This run uses the IHP SG13G2 PDK with a modified .lib file. The gates' delay, capacitance and power values were changed, so the results differ from those of the original IHP SG13G2. The other PDK files (.lef, .gds, wire RC) are unchanged.

### config.mk
export PLATFORM = ihp-sg13g2
export DESIGN_NAME = ro_freq_counter
export DESIGN_NICKNAME = d
export VERILOG_FILES = /design/src/rtl/ro_freq_counter.sv
export SDC_FILE = /design/constraint.sdc
export NUM_CORES = 1
export LEC_CHECK = 0
export BUFFER_PORTS_ARGS = -buffer_cell sg13g2_buf_2
export CAP_MARGIN = 15
export CORE_UTILIZATION = 60
export DETAILED_ROUTE_END_ITERATION = 12
export HOLD_SLACK_MARGIN = 0.02
export LIB_FILES = /design/modified/sg13g2_stdcell_typ_1p20V_25C.lib
export MAX_ROUTING_LAYER = Metal4
export PLACE_DENSITY = 0.91
export SYNTH_ARGS = -nofsm -noshare
export SYNTH_HDL_FRONTEND = slang
export SYNTH_SLANG_ARGS = --single-unit
### constraint.sdc
create_clock -name clk -period 5.25 [get_ports clk]
set_input_delay 0.2625 -clock clk [delete_from_list [all_inputs] [get_ports clk]]
set_output_delay 0.2625 -clock clk [all_outputs]
set_load 0.05 [all_outputs]
### src/rtl/ro_freq_counter.sv
// Multi-channel ring-oscillator frequency counter.
// Gated edge counting, latched result bank, serial readout.
module ro_freq_counter #(
  parameter int NUM_CH      = 4,
  parameter int CNT_W       = 16,
  parameter int GATE_W      = 16,
  parameter int SYNC_STAGES = 2,
  localparam int SEL_W = (NUM_CH > 1) ? $clog2(NUM_CH) : 1
) (
  input  logic              clk,
  input  logic              rst,
  input  logic [NUM_CH-1:0] ro_in,
  input  logic              start,
  input  logic              mode,
  input  logic [GATE_W-1:0] gate_len,
  input  logic [SEL_W-1:0]  ch_sel,
  input  logic              load,
  input  logic              shift,
  output logic              busy,
  output logic              done,
  output logic [CNT_W-1:0]  result,
  output logic              overflow,
  output logic              sout
);

  typedef enum logic [1:0] {
    IDLE  = 2'd0,
    ARM   = 2'd1,
    GATE  = 2'd2,
    LATCH = 2'd3
  } state_t;

  state_t state;
  state_t state_nxt;

  logic [NUM_CH-1:0] sync_q [SYNC_STAGES];
  logic [NUM_CH-1:0] prev;
  logic [NUM_CH-1:0] rise;

  logic [GATE_W-1:0] gate_cnt;
  logic              last_gate;

  logic [CNT_W-1:0]  cnt [NUM_CH];
  logic [NUM_CH-1:0] cnt_ovf;
  logic [CNT_W-1:0]  lat_cnt [NUM_CH];
  logic [NUM_CH-1:0] lat_ovf;

  logic [CNT_W-1:0]  sreg;

  // Synchronise ro_in and keep previous value for edge detect
  always_ff @(posedge clk) begin
    if (rst) begin
      for (int s = 0; s < SYNC_STAGES; s++) begin
        sync_q[s] <= '0;
      end
      prev <= '0;
    end else begin
      sync_q[0] <= ro_in;
      for (int s = 1; s < SYNC_STAGES; s++) begin
        sync_q[s] <= sync_q[s-1];
      end
      prev <= sync_q[SYNC_STAGES-1];
    end
  end

  assign rise = sync_q[SYNC_STAGES-1] & ~prev;

  assign last_gate = (gate_cnt == GATE_W'(1));

  // FSM state register
  always_ff @(posedge clk) begin
    if (rst) begin
      state <= IDLE;
    end else begin
      state <= state_nxt;
    end
  end

  // FSM next-state logic
  always_comb begin
    state_nxt = state;
    unique case (state)
      IDLE: begin
        if (start) state_nxt = ARM;
      end
      ARM: begin
        if (gate_len == '0) state_nxt = LATCH;
        else                state_nxt = GATE;
      end
      GATE: begin
        if (last_gate) state_nxt = LATCH;
      end
      LATCH: begin
        if (mode) state_nxt = ARM;
        else      state_nxt = IDLE;
      end
      default: state_nxt = IDLE;
    endcase
  end

  // FSM outputs
  always_comb begin
    busy = (state != IDLE);
  end

  // done pulses in the cycle after LATCH
  always_ff @(posedge clk) begin
    if (rst) begin
      done <= 1'b0;
    end else begin
      done <= (state == LATCH);
    end
  end

  // Gate window down-counter
  always_ff @(posedge clk) begin
    if (rst) begin
      gate_cnt <= '0;
    end else if (state == ARM) begin
      gate_cnt <= gate_len;
    end else if (state == GATE) begin
      gate_cnt <= gate_cnt - GATE_W'(1);
    end
  end

  // Live saturating edge counters
  always_ff @(posedge clk) begin
    if (rst || state == ARM) begin
      for (int c = 0; c < NUM_CH; c++) begin
        cnt[c] <= '0;
      end
      cnt_ovf <= '0;
    end else if (state == GATE) begin
      for (int c = 0; c < NUM_CH; c++) begin
        if (rise[c]) begin
          if (&cnt[c]) cnt_ovf[c] <= 1'b1;
          else         cnt[c] <= cnt[c] + CNT_W'(1);
        end
      end
    end
  end

  // Latched result bank
  always_ff @(posedge clk) begin
    if (rst) begin
      for (int c = 0; c < NUM_CH; c++) begin
        lat_cnt[c] <= '0;
      end
      lat_ovf <= '0;
    end else if (state == LATCH) begin
      for (int c = 0; c < NUM_CH; c++) begin
        lat_cnt[c] <= cnt[c];
      end
      lat_ovf <= cnt_ovf;
    end
  end

  // Channel select mux; out-of-range reads as zero
  always_comb begin
    result   = '0;
    overflow = 1'b0;
    if (32'(ch_sel) < NUM_CH) begin
      result   = lat_cnt[ch_sel];
      overflow = lat_ovf[ch_sel];
    end
  end

  // Serial readout shift register, load beats shift
  always_ff @(posedge clk) begin
    if (rst) begin
      sreg <= '0;
    end else if (load) begin
      sreg <= result;
    end else if (shift) begin
      sreg <= {sreg[CNT_W-2:0], 1'b0};
    end
  end

  assign sout = sreg[CNT_W-1];

endmodule
### ihp-sg13g2_excerpts/config.mk
# Some lines of ihp-sg13g2/config.mk
# A value set with ?= is a default, which the design's own settings replace.
export DONT_USE_CELLS += \
sg13g2_lgcp_1 \
sg13g2_sighold \
sg13g2_slgcp_1 \
sg13g2_dfrbp_2
export IO_PLACER_V ?= Metal2
export IO_PLACER_H ?= Metal3
export MIN_ROUTING_LAYER    ?= Metal2
export MAX_ROUTING_LAYER    ?= Metal5
### ihp-sg13g2_excerpts/tech.lef
# Some lines of ihp-sg13g2/lef/sg13g2_tech.lef
LAYER Metal1
  TYPE ROUTING ;
  DIRECTION HORIZONTAL ;
  PITCH 0.42 ;
  WIDTH 0.16 ;
END Metal1
LAYER Metal2
  TYPE ROUTING ;
  DIRECTION VERTICAL ;
  PITCH 0.48 ;
  WIDTH 0.20 ;
END Metal2
LAYER Metal3
  TYPE ROUTING ;
  DIRECTION HORIZONTAL ;
  PITCH 0.42 ;
  WIDTH 0.20 ;
END Metal3
LAYER Metal4
  TYPE ROUTING ;
  DIRECTION VERTICAL ;
  PITCH 0.48 ;
  WIDTH 0.20 ;
END Metal4
LAYER Metal5
  TYPE ROUTING ;
  DIRECTION HORIZONTAL ;
  PITCH 0.42 ;
  WIDTH 0.20 ;
END Metal5
# Some lines of ihp-sg13g2/lef/sg13g2_stdcell.lef
SITE CoreSite
  CLASS CORE ;
  SIZE 0.48 BY 3.78 ;
END CoreSite
### ihp-sg13g2_excerpts/setRC.tcl
# Some lines of ihp-sg13g2/setRC.tcl
# Resistance in kohm and capacitance in pF, per um of wire. Final timing uses extracted values instead.
set_layer_rc -layer Metal2 -resistance 2.53519E-03 -capacitance 1.69121E-04
set_layer_rc -layer Metal3 -resistance 1.54329E-03 -capacitance 1.82832E-04
set_layer_rc -layer Metal4 -resistance 6.31424E-04 -capacitance 1.66454E-04
set_layer_rc -layer Metal5 -resistance 6.84051E-04 -capacitance 8.57431E-05
set_wire_rc -signal -resistance 2.07259E-03 -capacitance 1.73072E-04
set_wire_rc -clock -resistance 2.48603E-03 -capacitance 1.44812E-04
### ihp-sg13g2_excerpts/modified/cells.lib
/* modified .lib: these are not the original PDK's values */
/* An excerpt, not the whole library; the values are the modified ones that the flow read. It holds,
   for a selection of cell families, the type with the most total area after synthesis of the first
   run. Some cells of the worst setup path after synthesis of the first run are included. Delay
   tables are given for some arcs of that path, cut to the rows and columns near its slews and
   loads. Of an arc's conditions, only those that set its delay on the path are kept. Further tables
   are examples, with their first few index points only. Other cells, attributes and tables are
   omitted. */
/* /design/modified/sg13g2_stdcell_typ_1p20V_25C.lib (modified) */
library (sg13g2_stdcell_typ_1p20V_25C) {
  delay_model : table_lookup;
  capacitive_load_unit (1,pf);
  leakage_power_unit : "1pW";
  time_unit : "1ns";
  voltage_unit : "1V";
  nom_voltage : 1.2;
  power_lut_template (POWER_7x7ds1) {
    variable_1 : input_transition_time;
    variable_2 : total_output_net_capacitance;
  }
  lu_table_template (TIMING_DELAY_7x7ds1) {
    variable_1 : input_net_transition;
    variable_2 : total_output_net_capacitance;
  }
  power_lut_template (passive_POWER_7x1ds1) {
    variable_1 : input_transition_time;
  }
  cell (sg13g2_a21oi_1) {
    area : 9.072;
    pin (Y) {
      direction : "output";
      function : "!((A1*A2)+B1)";
      timing () {
        related_pin : "A2";
        timing_sense : negative_unate;
        timing_type : combinational;
        cell_rise (TIMING_DELAY_7x7ds1) {
          index_1 ("0.174, 0.3294, 0.6408");
          index_2 ("0.001, 0.0234, 0.039");
          values ( \
            "0.141192, 0.348941, 0.477757", \
            "0.172528, 0.418145, 0.555295", \
            "0.210935, 0.529266, 0.687532" \
          );
        }
      }
    }
    pin (A1) {
      direction : "input";
      capacitance : 0.00370712;
    }
    pin (A2) {
      direction : "input";
      capacitance : 0.00375087;
    }
    pin (B1) {
      direction : "input";
      capacitance : 0.0035403;
    }
  }
  cell (sg13g2_a22oi_1) {
    area : 10.8486;
    cell_leakage_power : 66.6552;
    pin (Y) {
      direction : "output";
      function : "!((A1*A2)+(B1*B2))";
      internal_power () {
        related_pin : "B2";
        rise_power (POWER_7x7ds1) {
          index_1 ("0.0186, 0.0966");
          index_2 ("0.001, 0.0234, 0.039");
          values ( \
            "0.00270429, 0.00295965, 0.00294732", \
            "0.00242755, 0.00272335, 0.00278649" \
          );
        }
      }
    }
    pin (A1) {
      direction : "input";
      capacitance : 0.00381744;
    }
    pin (A2) {
      direction : "input";
      capacitance : 0.0038077;
    }
    pin (B1) {
      direction : "input";
      capacitance : 0.00373658;
    }
    pin (B2) {
      direction : "input";
      capacitance : 0.00370893;
    }
  }
  cell (sg13g2_and2_1) {
    area : 9.072;
    cell_leakage_power : 90.8226;
    pin (X) {
      direction : "output";
      function : "(A*B)";
      timing () {
        related_pin : "A";
        timing_sense : positive_unate;
        timing_type : combinational;
        cell_rise (TIMING_DELAY_7x7ds1) {
          index_1 ("0.0186, 0.0966, 0.174");
          index_2 ("0.001, 0.0234, 0.039");
          values ( \
            "0.0749162, 0.152643, 0.202027", \
            "0.111291, 0.190117, 0.239415", \
            "0.13516, 0.21492, 0.264474" \
          );
        }
      }
    }
    pin (A) {
      direction : "input";
      capacitance : 0.00269511;
    }
    pin (B) {
      direction : "input";
      capacitance : 0.00268829;
    }
  }
  cell (sg13g2_buf_1) {
    area : 7.2576;
    cell_leakage_power : 54.0553;
    pin (X) {
      direction : "output";
      function : "A";
      timing () {
        related_pin : "A";
        timing_sense : positive_unate;
        timing_type : combinational;
        cell_rise (TIMING_DELAY_7x7ds1) {
          index_1 ("0.0186, 0.0966, 0.174, 0.3294, 0.6408, 1.263");
          index_2 ("0.039, 0.0648, 0.108, 0.18");
          values ( \
            "0.155713, 0.226203, 0.34395, 0.540194", \
            "0.189017, 0.259396, 0.377324, 0.573472", \
            "0.210056, 0.280553, 0.398323, 0.594769", \
            "0.241262, 0.311441, 0.429072, 0.625328", \
            "0.286275, 0.356364, 0.473559, 0.669689", \
            "0.351039, 0.420569, 0.537922, 0.733033" \
          );
        }
      }
    }
    pin (A) {
      direction : "input";
      capacitance : 0.00314611;
    }
  }
  cell (sg13g2_dfrbpq_1) {
    area : 48.9888;
    cell_leakage_power : 285.889;
    pin (Q) {
      direction : "output";
      function : "IQ";
      timing () {
        related_pin : "CLK";
        timing_sense : non_unate;
        timing_type : rising_edge;
        cell_rise (TIMING_DELAY_7x7ds1) {
          index_1 ("0.0186, 0.0966");
          index_2 ("0.001, 0.0234");
          values ( \
            "0.237594, 0.336765", \
            "0.294702, 0.394747" \
          );
        }
      }
    }
    pin (CLK) {
      direction : "input";
      capacitance : 0.00299125;
      internal_power () {
        rise_power (passive_POWER_7x1ds1) {
          index_1 ("0.0186, 0.0966, 0.174");
          values ( \
            "0.00883744, 0.0085284, 0.00854952" \
          );
        }
      }
    }
    pin (D) {
      direction : "input";
      capacitance : 0.00153319;
    }
    pin (RESET_B) {
      direction : "input";
      capacitance : 0.00549359;
    }
    ff (IQ,IQN) {
      clear : "RESET_B'";
      clocked_on : "CLK";
      next_state : "D";
    }
  }
  cell (sg13g2_inv_1) {
    area : 5.4432;
    cell_leakage_power : 41.5821;
    pin (Y) {
      direction : "output";
      function : "!(A)";
      timing () {
        related_pin : "A";
        timing_sense : negative_unate;
        timing_type : combinational;
        cell_rise (TIMING_DELAY_7x7ds1) {
          index_1 ("0.0186, 0.0966");
          index_2 ("0.001, 0.0234, 0.039");
          values ( \
            "0.0183026, 0.0755582, 0.114042", \
            "0.0354517, 0.113367, 0.153384" \
          );
        }
      }
    }
    pin (A) {
      direction : "input";
      capacitance : 0.0031542;
    }
  }
  cell (sg13g2_mux4_1) {
    area : 38.1024;
    cell_leakage_power : 302.234;
    pin (X) {
      direction : "output";
      function : "(A0*(!S0*!S1))+(A1*(S0*!S1))+(A2*(!S0*S1))+(A3*(S0*S1))";
      timing () {
        related_pin : "S0";
        timing_sense : negative_unate;
        timing_type : combinational;
        when : "(A2 * !A3 * S1)";
        cell_fall (TIMING_DELAY_7x7ds1) {
          index_1 ("0.3294, 0.6408");
          index_2 ("0.039, 0.0648");
          values ( \
            "0.51304, 0.587626", \
            "0.581498, 0.65588" \
          );
        }
      }
      internal_power () {
        related_pin : "S1";
        rise_power (POWER_7x7ds1) {
          index_1 ("0.0186, 0.0966");
          index_2 ("0.001, 0.0234");
          values ( \
            "0.010188, 0.0105979", \
            "0.0105899, 0.0110864" \
          );
        }
      }
    }
    pin (A0) {
      direction : "input";
      capacitance : 0.00395101;
    }
    pin (A1) {
      direction : "input";
      capacitance : 0.00391883;
    }
    pin (A2) {
      direction : "input";
      capacitance : 0.00394909;
    }
    pin (A3) {
      direction : "input";
      capacitance : 0.00403679;
    }
    pin (S0) {
      direction : "input";
      capacitance : 0.0117133;
    }
    pin (S1) {
      direction : "input";
      capacitance : 0.00712563;
    }
  }
  cell (sg13g2_nand2_1) {
    area : 7.2576;
    cell_leakage_power : 60.9342;
    pin (Y) {
      direction : "output";
      function : "!(A*B)";
      timing () {
        related_pin : "A";
        timing_sense : negative_unate;
        timing_type : combinational;
        cell_rise (TIMING_DELAY_7x7ds1) {
          index_1 ("0.0186, 0.0966");
          index_2 ("0.001, 0.0234, 0.039");
          values ( \
            "0.0306693, 0.117261, 0.17563", \
            "0.0590026, 0.174843, 0.235293" \
          );
        }
      }
    }
    pin (A) {
      direction : "input";
      capacitance : 0.00300137;
    }
    pin (B) {
      direction : "input";
      capacitance : 0.00309724;
    }
  }
  cell (sg13g2_nor2_1) {
    area : 7.2576;
    pin (Y) {
      direction : "output";
      function : "!(A+B)";
      timing () {
        related_pin : "B";
        timing_sense : negative_unate;
        timing_type : combinational;
        cell_fall (TIMING_DELAY_7x7ds1) {
          index_1 ("0.0186, 0.0966, 0.174, 0.3294");
          index_2 ("0.001, 0.0234, 0.039");
          values ( \
            "0.030056, 0.101025, 0.148249", \
            "0.0591792, 0.1641, 0.215352", \
            "0.0747247, 0.211195, 0.271518", \
            "0.0943508, 0.281616, 0.359359" \
          );
        }
      }
    }
    pin (A) {
      direction : "input";
      capacitance : 0.00434817;
    }
    pin (B) {
      direction : "input";
      capacitance : 0.00417426;
    }
  }
  cell (sg13g2_nor3_1) {
    area : 9.072;
    cell_leakage_power : 84.6248;
    pin (Y) {
      direction : "output";
      function : "!(A+B+C)";
    }
    pin (A) {
      direction : "input";
      capacitance : 0.0043057;
    }
    pin (B) {
      direction : "input";
      capacitance : 0.00432183;
    }
    pin (C) {
      direction : "input";
      capacitance : 0.00414523;
    }
  }
  cell (sg13g2_o21ai_1) {
    area : 9.072;
    cell_leakage_power : 65.8528;
    pin (Y) {
      direction : "output";
      function : "!((A1+A2)*B1)";
      timing () {
        related_pin : "A1";
        timing_sense : negative_unate;
        timing_type : combinational;
        cell_rise (TIMING_DELAY_7x7ds1) {
          index_1 ("0.0186, 0.0966");
          index_2 ("0.001, 0.0234");
          values ( \
            "0.070852, 0.237045", \
            "0.101069, 0.271394" \
          );
        }
      }
    }
    pin (A1) {
      direction : "input";
      capacitance : 0.0047876;
    }
    pin (A2) {
      direction : "input";
      capacitance : 0.00474365;
    }
    pin (B1) {
      direction : "input";
      capacitance : 0.00455767;
    }
  }
  cell (sg13g2_or4_1) {
    area : 14.5152;
    cell_leakage_power : 86.8763;
    pin (X) {
      direction : "output";
      function : "(A+B+C+D)";
      timing () {
        related_pin : "A";
        timing_sense : positive_unate;
        timing_type : combinational;
        cell_rise (TIMING_DELAY_7x7ds1) {
          index_1 ("0.0186, 0.0966, 0.174");
          index_2 ("0.001, 0.0234, 0.039");
          values ( \
            "0.0992985, 0.201671, 0.266623", \
            "0.162626, 0.264773, 0.329747", \
            "0.206387, 0.310349, 0.375087" \
          );
        }
      }
    }
    pin (A) {
      direction : "input";
      capacitance : 0.00326069;
    }
    pin (B) {
      direction : "input";
      capacitance : 0.00314641;
    }
    pin (C) {
      direction : "input";
      capacitance : 0.00310513;
    }
    pin (D) {
      direction : "input";
      capacitance : 0.00300169;
    }
  }
  cell (sg13g2_tiehi) {
    area : 7.2576;
    cell_leakage_power : 38.3236;
    pin (L_HI) {
      direction : "output";
      function : "1";
    }
  }
  cell (sg13g2_xor2_1) {
    area : 14.5152;
    cell_leakage_power : 155.246;
    pin (X) {
      direction : "output";
      function : "(A^B)";
      timing () {
        related_pin : "A";
        timing_sense : non_unate;
        timing_type : combinational;
        cell_rise (TIMING_DELAY_7x7ds1) {
          index_1 ("0.0186, 0.0966");
          index_2 ("0.001, 0.0234");
          values ( \
            "0.0681224, 0.221174", \
            "0.101314, 0.25957" \
          );
        }
      }
    }
    pin (A) {
      direction : "input";
      capacitance : 0.00792847;
    }
    pin (B) {
      direction : "input";
      capacitance : 0.00708714;
    }
  }
}
# results with the modified .lib
Cells and area after synthesis of the first run, for the excerpt's cell types.
Cells by type: dfrbpq_1 (count 183, area of all instances 8965.0 um2); a22oi_1 (count 75, area of all instances 813.6 um2); a21oi_1 (count 74, area of all instances 671.3 um2); mux4_1 (count 17, area of all instances 647.7 um2); o21ai_1 (count 71, area of all instances 644.1 um2); inv_1 (count 105, area of all instances 571.5 um2); buf_1 (count 63, area of all instances 457.2 um2); nand2_1 (count 60, area of all instances 435.5 um2); nor3_1 (count 40, area of all instances 362.9 um2); nor2_1 (count 40, area of all instances 290.3 um2); xor2_1 (count 10, area of all instances 145.2 um2); and2_1 (count 10, area of all instances 90.7 um2); or4_1 (count 3, area of all instances 43.5 um2); tiehi (count 1, area of all instances 7.3 um2); other types (20) (count 222, area of all instances 2554.7 um2); all cells (count 974, area of all instances 16700.5 um2).

Slew, load and delay along the worst setup path after synthesis of the first run. No wires, ideal clock.

Path type: input to register. Arrival at the input port: 0.2625 ns.

Arc by arc: buf_1 (pins A->X, edges rise->rise, input slew 0.0000 ns, output load 0.1009 pF, arc delay 0.3167 ns, output arrival 0.5792 ns); buf_1 (pins A->X, edges rise->rise, input slew 0.4081 ns, output load 0.1396 pF, arc delay 0.5264 ns, output arrival 1.1056 ns); mux4_1 (pins S0->X, edges rise->fall, input slew 0.5619 ns, output load 0.0537 pF, arc delay 0.6065 ns, output arrival 1.7121 ns); a21oi_1 (pins A2->Y, edges fall->rise, input slew 0.2368 ns, output load 0.0043 pF, arc delay 0.1865 ns, output arrival 1.8986 ns); nor2_1 (pins B->Y, edges rise->fall, input slew 0.1200 ns, output load 0.0015 pF, arc delay 0.0667 ns, output arrival 1.9653 ns).

Arrival time: 1.9653 ns. Data required time: 5.0484 ns. Path slack: 3.0831 ns.

# results with the modified .lib
==> results.md, run 1 <==
* Status: complete, but fails checks
* Violated checks: fanout limit
* Die W at 202 um
* CTS root buf: buf_8
* Total CTS buffers at about 50
* Core area at approximately 27000 um^2
* Worst slew margin at 62.0%
* CTS H-Tree Depth at 5
* GR Util All Layers at 16.3%
* Area after DPL at 18300 um^2
* Initial antenna violation count at 0
* Metal4 wire length at between 3000 and 4000 um
* Setup CP Type: register to register
* Main flop type after synthesis: dfrbpq_1
* Standard-cell rows at 43
* Synth Register Bits at 183
* CTS sink cnt at 183
* Most frequent cells in the layout: dfrbpq_1, tiehi, inv_1, a22oi_1, a21oi_1
* Final setup viols at 0
* Placed cells at 1190
* Final #Nets at 1274
* Design area at about 20000 um^2
* Period utilization at 64.5%
* WL/cell at a little under 30 um
* Peak VDD IR at about 0.0024 V
* Clock-pin slew on the worst setup and hold paths at around 0.030 ns
* Fin. Hold Viols at 0
* HP Class: primary input to register
* CTS max path bufs at 3
* Leak pwr at 374 nW
* Hold_ws at 0.108 ns
* FMAX at 295 MHz
* Post-Route WL at 36300 um
* Worst Setup Slack, final at around 1.9 ns
* Die height at 202 um
* RD Place Congestion at just under 0.6
* Post-route ant nets at 0
* Die Footprint at around 41000 um^2
* Worst-path cell chain: buf_1, nor2b_1, nand3b_1, a22oi_1, nand2_1, a21o_1
* Via Count at 8336
* Crit. End Element: register
* Worst-Skew Late Latency at approximately 0.42 ns
* Largest net degree at the start of global routing at 17
* Vias per std cell at 6.65
* Synthesis warning total at 1
* Max-fanout violation count at 1
* Avg Inst Size Synth at around 17 um^2
* Gate Count Post-Synth at 974
* Clk_skew at 0.00851 ns
* Worst EP arrival at 3.61 ns
* Slowest stage cell, crit path: a22oi_1
* Worst-Margin Slew at 0.953 ns
* Initial Util at 61.7%
* # IOs at between 40 and 50
* Min Tclk post-route at 3.39 ns
* Non-Filler Instances at 1253
* Worst endpoint required time at ~5.5 ns
* Yosys cell types at 34
* Max cap viols at 0
* Crit-path max cell delay at 0.78 ns
* Setup TNS at 0 ns
* CTS tree: built
* First-pass DRT Iterations at 4
* Critical Path Source Type: register
* Cts repair resizes at 0
* Wire length of the first global-routing pass at 56000 um
* Detail Placement HPWL at 23000 um
* Total gr overflow at 0
* Vias in the first global route at slightly below 8000
* Fraction of layout cells with a size suffix above 1 at under 10%
* Initial DRC count at 791
* DR WL Metal3 at 13800 um
* Area grow syn2layout at 19.3%
* Sequential share of the synthesized area at 53.7%
* # DRC at 0
* DP Worst Slack at between 2 and 2.5 ns
* Buffers on Ports at between 40 and 50
* Metal2 wire length at 19000 um
* N_diodes at 0
* Fin. max-slew vios at 0
* Cell Area, Synth at 16700 um^2
* RSZ-0062 raised after global routing: no
* Tap Count at 0
* Pwr dens at 173 nW/um^2
* Crit path max fanout at 8
[cell usage after synthesis (all sizes together), types with 17 or more instances]
cell type / count / area share, %
a21o: 30 / 2.3
inv: 105 / 3.4
a22oi: 75 / 4.9
nor4: 23 / 1.7
nor3: 41 / 2.3
a21oi: 74 / 4.0
o21ai: 71 / 3.9
nand2: 60 / 2.6
nor2b: 21 / 1.1
buf: 76 / 3.7
mux4: 17 / 3.9
nand3: 44 / 2.4
nor2: 40 / 1.7
mux2: 19 / 2.1
nand4: 19 / 1.2
dfrbpq: 183 / 54
nand2b: 27 / 1.5
[state kept, by name, summed over array words and instances, names as in the netlist]
name,count
sreg,16
prev,4
lat_ovf,4
state,2
sync_q,8
cnt_ovf,4
gate_cnt,16
lat_cnt,64
cnt,64
done,1
[layout make-up]
class	count	area (um^2)
multi-input cells	609	6550
flip-flops and latches	183	8960
inverters	105	572
clock buffers	49	1500
repair buffers	115	965
clock inverters	9	49.0
fillers	1004	7140
tie cells	183	1330
[cell families after synthesis]
group,Yosys count,synth area share [%]
simple gates,303,16.5
compound gates,251,15.1
other cells,1,0.0435
mux,36,5.94
xor+xnor,19,1.65
buf+inv,181,7.08
flops,183,53.7
[worst max-delay path, delay by kind of cell, from the launching register on]
family | cells | cell delay (ns)
DFF | 1 | 0.38
buffers and inverters | 1 | 0.19
and+or+nand+nor | 3 | 1.54
AOI/OAI and AO/OA | 2 | 1.05
[stage by stage]
step	utilization [%]	power, mW
floorplan	-	1.72
CTS	73.6	3.44
global route	73.6	3.53
finish	73.6	3.45
detailed placement	67.6	1.76
global placement	67.6	1.76
[worst paths after layout]
kind | cells after the start | to | slack (ns) | startpoint
hold reg to reg | 1 | sync_q[0][6] | 0.39 | sync_q[0][2]
setup / recovery | 6 | cnt[3][6] | 1.86 | state[1]
setup reg to reg | 6 | cnt[3][6] | 1.86 | state[1]
hold / removal | 3 | gate_cnt[6] | 0.11 | gate_len[6]
[what timing repair did]
item	4_1_cts	5_1_grt
hold buffers	4	1
setup buffers	0	0
hold endpoints to repair	4	1
[report_power, final]
part | total [mW] | switching (mW) | internal (mW)
clock | 1.68 | 0.516 | 1.16
sequential | 1.55 | 0.0202 | 1.53
combinational | 0.218 | 0.130 | 0.0887
total | 3.45 | 0.666 | 2.78
[per-layer routing]
layer	vias up	global-route usage, %	part of all wire, %
Metal5	-	-	0
Metal4	0	1.81	9.9
Metal3	576	15.3	38
Metal2	3830	32.2	52
Metal1	3930	-	-
Power figures use the tool's default switching activity.
==> run 2, diff against run 1 <==
Settings changed: CORE_UTILIZATION 60 to 55, PLACE_DENSITY 0.91 to 0.88.
Clock period 5.25 ns to 3.1 ns, I/O delays scaled along.
# results with the modified .lib
==> run 2 against run 1 <==
  * The run still ends with fanout limit unresolved
  * Combinational power rose by 68%
  * Sequential power rose by 70%
  * Core utilization fell by 5.6 points
  * Sequential share of layout area fell by 0.39 points
  * Fmax rose by 30%
  * Die area rose by 7.5%
  * Register-to-register slack got worse by 1.4 ns
  * Non-clock buffer count rose by 21
  * First-iteration DRC count fell by 23%
  * Worst hold slack got worse by 0.060 ns
  * Critical path depth did not move
  * Via count fell by 3.6%
  * Critical path type unchanged
==> results.md, run 2 (same netlist as run 1, synthesis figures left out) <==
* Status: complete, but fails checks
* Violated checks: fanout limit
* FMAX at approximately 380 MHz
* Wire length of the first global-routing pass at 52100 um
* Pwr dens at 290 nW/um^2
* Via Count at ~8000
* CTS sink cnt at around 180
* Setup TNS at 0 ns
* Sw Ratio at 19.1%
* Max-fanout violation count at 1
* Post-Route WL at 32600 um
* Crit. End Element: register
* Worst Setup Slack, final at 0.496 ns
* # IOs at 48
* Power, Total at 5.83 mW
* Leak pwr at 458 nW
* Setup CP Type: register to register
* Delay-heaviest family, CP: simple AND/OR/NAND/NOR gates
* Initial DRC count at 608
* Worst-Margin Slew at about 0.64 ns
* Hold Crit Start: rst
* Critical path buffer and inverter count at 1
* CTS max path bufs at 3
* Post-route ant nets at 0
* Total gr overflow at 0
* Clock-pin slew on the worst setup and hold paths at around 0.030 ns
* First-pass DRT Iterations at 5
* Post-CTS setup buffers at 0
* Fin. max-slew vios at 0
* DR WL Metal3 at 13300 um
* Worst slew margin at 74.3%
* Worst reg-to-reg setup slack at 0.50 ns
* Worst-path cell chain: nand4_1, nor4_2, a21o_1, buf_1, nand3_1, o21ai_1
* Max cap viols at 0
* Largest net degree at the start of global routing at 17
* Tap Count at 0
* Initial Util at 56.5%
* R2R depth at 6
* Standard-cell rows at 45
* Core area at 29600 um^2
* Vias in the first global route at 7811
* Final #Nets at approximately 1300
* Number of buffers inserted by hold repair at cts at 7
* Final setup viols at 0
* Worst endpoint required time at approximately 3.3 ns
* Initial antenna violation count at 0
* Crit path max fanout at 8
* Die height at 209 um
* Peak VDD IR at 0.00474 V
* Most frequent cells in the layout: dfrbpq_1, tiehi, inv_1, buf_1, a22oi_1
* Total CTS buffers at 49
* HP Class: primary input to register
* Slowest stage cell, crit path: nor4_2
* GR Util All Layers at about 14%
* Metal4 wire length at 2190 um
* Buffers on Ports at 47
* # DRC at 0
* Period utilization at 84.0%
* WL/cell at 25.6 um
* CTS H-Tree Depth at 5
* Metal2 wire length at 17200 um
* CTS root buf: buf_8
* Cts repair resizes at 0
* Hold Path End: state[0]
* Fin. Hold Viols at 0
* Worst EP arrival at 2.82 ns
* Area grow syn2layout at 20.4%
* Biggest regs: cnt: 64 flops, lat_cnt: 64 flops
* Detail Placement HPWL at 23000 um
* Vias per std cell at 6.30
* Clk_skew at 0.0316 ns
* Int Pwr at 4.72 mW
* RSZ-0062 raised after global routing: no
* FILL cells at around 1300
* Crit-path max cell delay at roughly 0.54 ns
* DP Worst Slack at 0.621 ns
* N_diodes at 0
* Clock share of power at 48.7%
* Die W at 209 um
* Combinational Power Share at 6.3%
* CTS tree: built
* R2r startpoint: cnt[2][0]
* Die Footprint at 43800 um^2
* Reg power frac at 45.1%
* Min Tclk post-route at 2.60 ns
* Hold path depth at 2
* RR Endpoint: cnt[2][0]
* Worst-Skew Late Latency at 0.44 ns
* Sw power at 1.11 mW
* Fraction of layout cells with a size suffix above 1 at 8.01%
* Critical Path Source Type: register
* RD Place Congestion at 0.582
==> run 2: changes by cell type in the layout (fill, tap and decap cells not counted) <==
cell,delta
buf_2,+1
dlygate4sd3_1,+2
buf_1,+18
==> run 2: power groups by stage <==
stage	Sequential (mW)	Clock (mW)	Combinational (mW)
after CTS	2.63	2.85	0.354
after global placement	2.65	0	0.335
final	2.63	2.84	0.367
after detailed placement	2.65	0	0.343
after floorplan	2.64	0	0.272
after global routing	2.63	2.96	0.397
==> run 2: worst max-delay path by stage <==
stage	startpoint	to	depth (start not counted)
2_1_floorplan	cnt[3][8]	cnt[3][10]	6
5_1_grt	cnt[2][0]	cnt[2][0]	6
4_1_cts	cnt[2][0]	cnt[2][1]	6
3_3_place_gp	cnt[3][1]	cnt[3][5]	8
3_5_place_dp	cnt[3][8]	cnt[3][5]	8
6_report	cnt[2][0]	cnt[2][0]	6
==> run 2: layer usage <==
layer   vias to the layer above  track usage (%)  share of wire [%]
Metal3                      409             14.3                 41
Metal4                        0            0.331                6.7
Metal2                     3647             26.7                 53
Metal5                        -                -                  0
Metal1                     3976                -                  -
==> run 2: layout make-up <==
type / instances / area (um^2) / share of cell area (%)
clock inverters: 9 / 49.0 / 0.244
repair buffers: 136 / 1140 / 5.66
flip-flops and latches: 183 / 8960 / 44.6
tie cells: 183 / 1330 / 6.61
multi-input cells: 609 / 6550 / 32.6
clock buffers: 49 / 1500 / 7.48
inverters: 105 / 572 / 2.84
==> run 2: through the flow <==
stage                     area [um^2]  utilization (%)  cells  hold slack, ns
after floorplan                 18000                -   1156           0.288
after global placement          18400             62.4   1209           0.361
after global routing            20100             68.0   1274          0.0450
after detailed placement        18400             62.4   1209           0.359
after CTS                       20100             68.0   1274          0.0273
final                           20100             68.0   1274          0.0477
==> run 3, diff against run 2 <==
Settings changed: CORE_UTILIZATION 55 to 60, PLACE_DENSITY 0.88 to 0.91.
Clock period 3.1 ns to 2.6 ns, I/O delays scaled along.
# results with the modified .lib
==> run 3 against run 2 <==
  * Clock power increased by 19%
  * Global-route usage grew 2.5 points
  * Sequential cell count unchanged
  * First-iteration DRC count up 19%
  * Critical endpoint is now cnt[3][12]
  * The flow still finishes with violations (fanout limit)
  * Combinational power is 25% higher
  * Non-clock buffer count rose by 10
  * Die area is 7.0% lower
  * Total power grew 20%
  * Sequential share of layout area decreased by 0.20 points
  * Wire length up 11%
==> results.md, run 3 (same netlist as run 1, synthesis figures left out) <==
* Leak pwr at 361 nW
* Setup TNS at 0 ns
* CTS H-Tree Depth at 5
* Status: complete, but fails checks
* CTS max path bufs at 3
* Total CTS buffers at between 40 and 50
* HP Class: primary input to register
* Final setup viols at 0
* Area grow syn2layout at 20.9%
* Max cap viols at 0
* CTS tree: built
* Detail Placement HPWL at 24300 um
* # IOs at 48
* Setup CP Type: register to register
* Initial Util at 61.7%
* RD Place Congestion at between 0.6 and 0.7
* Worst EP arrival at 2.71 ns
* Multi-input gate area at 6550 um^2
* Worst-Skew Late Latency at 0.43 ns
* Critical Path Source Type: register
* Die height at 202 um
* Final #Nets at 1305
* Period utilization at a little over nine tenths
* Initial DRC count at 726
* Seq. cell area at 8960 um^2
* Max-fanout violation count at 1
* FMAX at between 400 and 500 MHz
* Worst-Margin Slew at 0.620 ns
* CTS sink cnt at between 150 and 200
* Tap Count at 0
* Vias per std cell at 6.64
* Crit path max fanout at 8
* Largest net degree at the start of global routing at 17
* Min Tclk post-route at 2.47 ns
* Biggest regs: cnt: 64 flops, lat_cnt: 64 flops
* Clk_skew at 0.0254 ns
* Wire length of the first global-routing pass at between 50000 and 60000 um
* Core area at 27100 um^2
* Hold Crit Start: load
* FILL cells at 1013
* First-pass DRT Iterations at 6
* # DRC at 0
* Post-route ant nets at 0
* WL/cell at between 20 and 30 um
* R2r startpoint: state[1]
* Violated checks: fanout limit
* Crit. End Element: register
* Worst slew margin at between 70% and 80%
* Power, Total at 6.98 mW
* Buffers on Ports at 47
* Via Count at 8532
* Peak VDD IR at 0.00954 V
* CTS root buf: buf_8
* Hold_ws at 0.0668 ns
* GR Util All Layers at 16.3%
* Most frequent cells in the layout: dfrbpq_1, tiehi, inv_1, buf_1, a22oi_1
* N_diodes at 0
* Crit path from: state[1]
* Initial antenna violation count at 0
* RSZ-0062 raised after global routing: no
* Vias in the first global route at 8157
* Fin. Hold Viols at 0
* Standard-cell rows at 43
* Die W at 202 um
* Clock-pin slew on the worst setup and hold paths at 0.03 ns
* Total gr overflow at 0
* Fraction of layout cells with a size suffix above 1 at 8.33%
* Die Footprint at 40700 um^2
* Fin. max-slew vios at 0
* Pwr dens at 346 nW/um^2
* Post-Route WL at 36300 um
* Worst endpoint required time at roughly 2.8 ns
-- run 3: changes by cell type in the layout (fill, tap and decap cells not counted) --
cell           before  now
dlygate4sd3_1       7    8
buf_1              81   85
buf_2              48   53
-- run 3: layout make-up --
type | instances | area share, %
clock buffers | 49 | 7.45
clock inverters | 9 | 0.243
inverters | 105 | 2.83
multi-input cells | 609 | 32.4
flip-flops and latches | 183 | 44.4
tie cells | 183 | 6.58
repair buffers | 146 | 6.08
-- run 3: report_power, final --
group          switching, mW  internal [mW]  total [mW]
Clock                   1.04           2.34        3.39
Sequential            0.0386           3.10        3.14
Combinational          0.269          0.187       0.457
Total                   1.35           5.63        6.98
-- run 3: layer usage --
metal	global-route usage, %	part of all wire (%)	vias to the layer above	routed length, um
Metal1	-	-	3999	-
Metal2	31.0	49	3937	17900
Metal3	16.3	40	596	14500
Metal4	1.63	11	0	3880
Metal5	-	0	-	0
-- run 3: critical path, cell delays in order (launching register included) --
cell	delay, ns
dfrbpq_1	0.31
nor2b_1	0.40
nand3b_1	0.45
a21o_2	0.41
buf_1	0.21
nor4_1	0.30
a21o_1	0.20
-- run 3: stage by stage --
step / utilization, % / cells / instance area, um^2 / setup WS (ns)
after floorplan: - / 1156 / 18000 / 0.529
after global placement: 68.4 / 1218 / 18500 / 0.375
after detailed placement: 68.4 / 1218 / 18500 / 0.302
after CTS: 74.5 / 1283 / 20200 / 0.223
after global routing: 74.6 / 1284 / 20200 / 0.0119
final: 74.6 / 1284 / 20200 / 0.127
-- run 3: worst paths after layout --
path,endpoint,slack [ns],cells after the start
worst min register to register,sync_q[0][7],0.38,1
worst min-delay path,sreg[1],0.07,3
worst max-delay path,cnt[3][12],0.13,6
worst max register to register,cnt[3][12],0.13,6
-- run 3: repair_timing --
action | CTS | global route
hold buffers | 7 | 1
hold endpoints to repair | 7 | 1
setup buffers | 0 | 0
gates resized for setup | 0 | 0
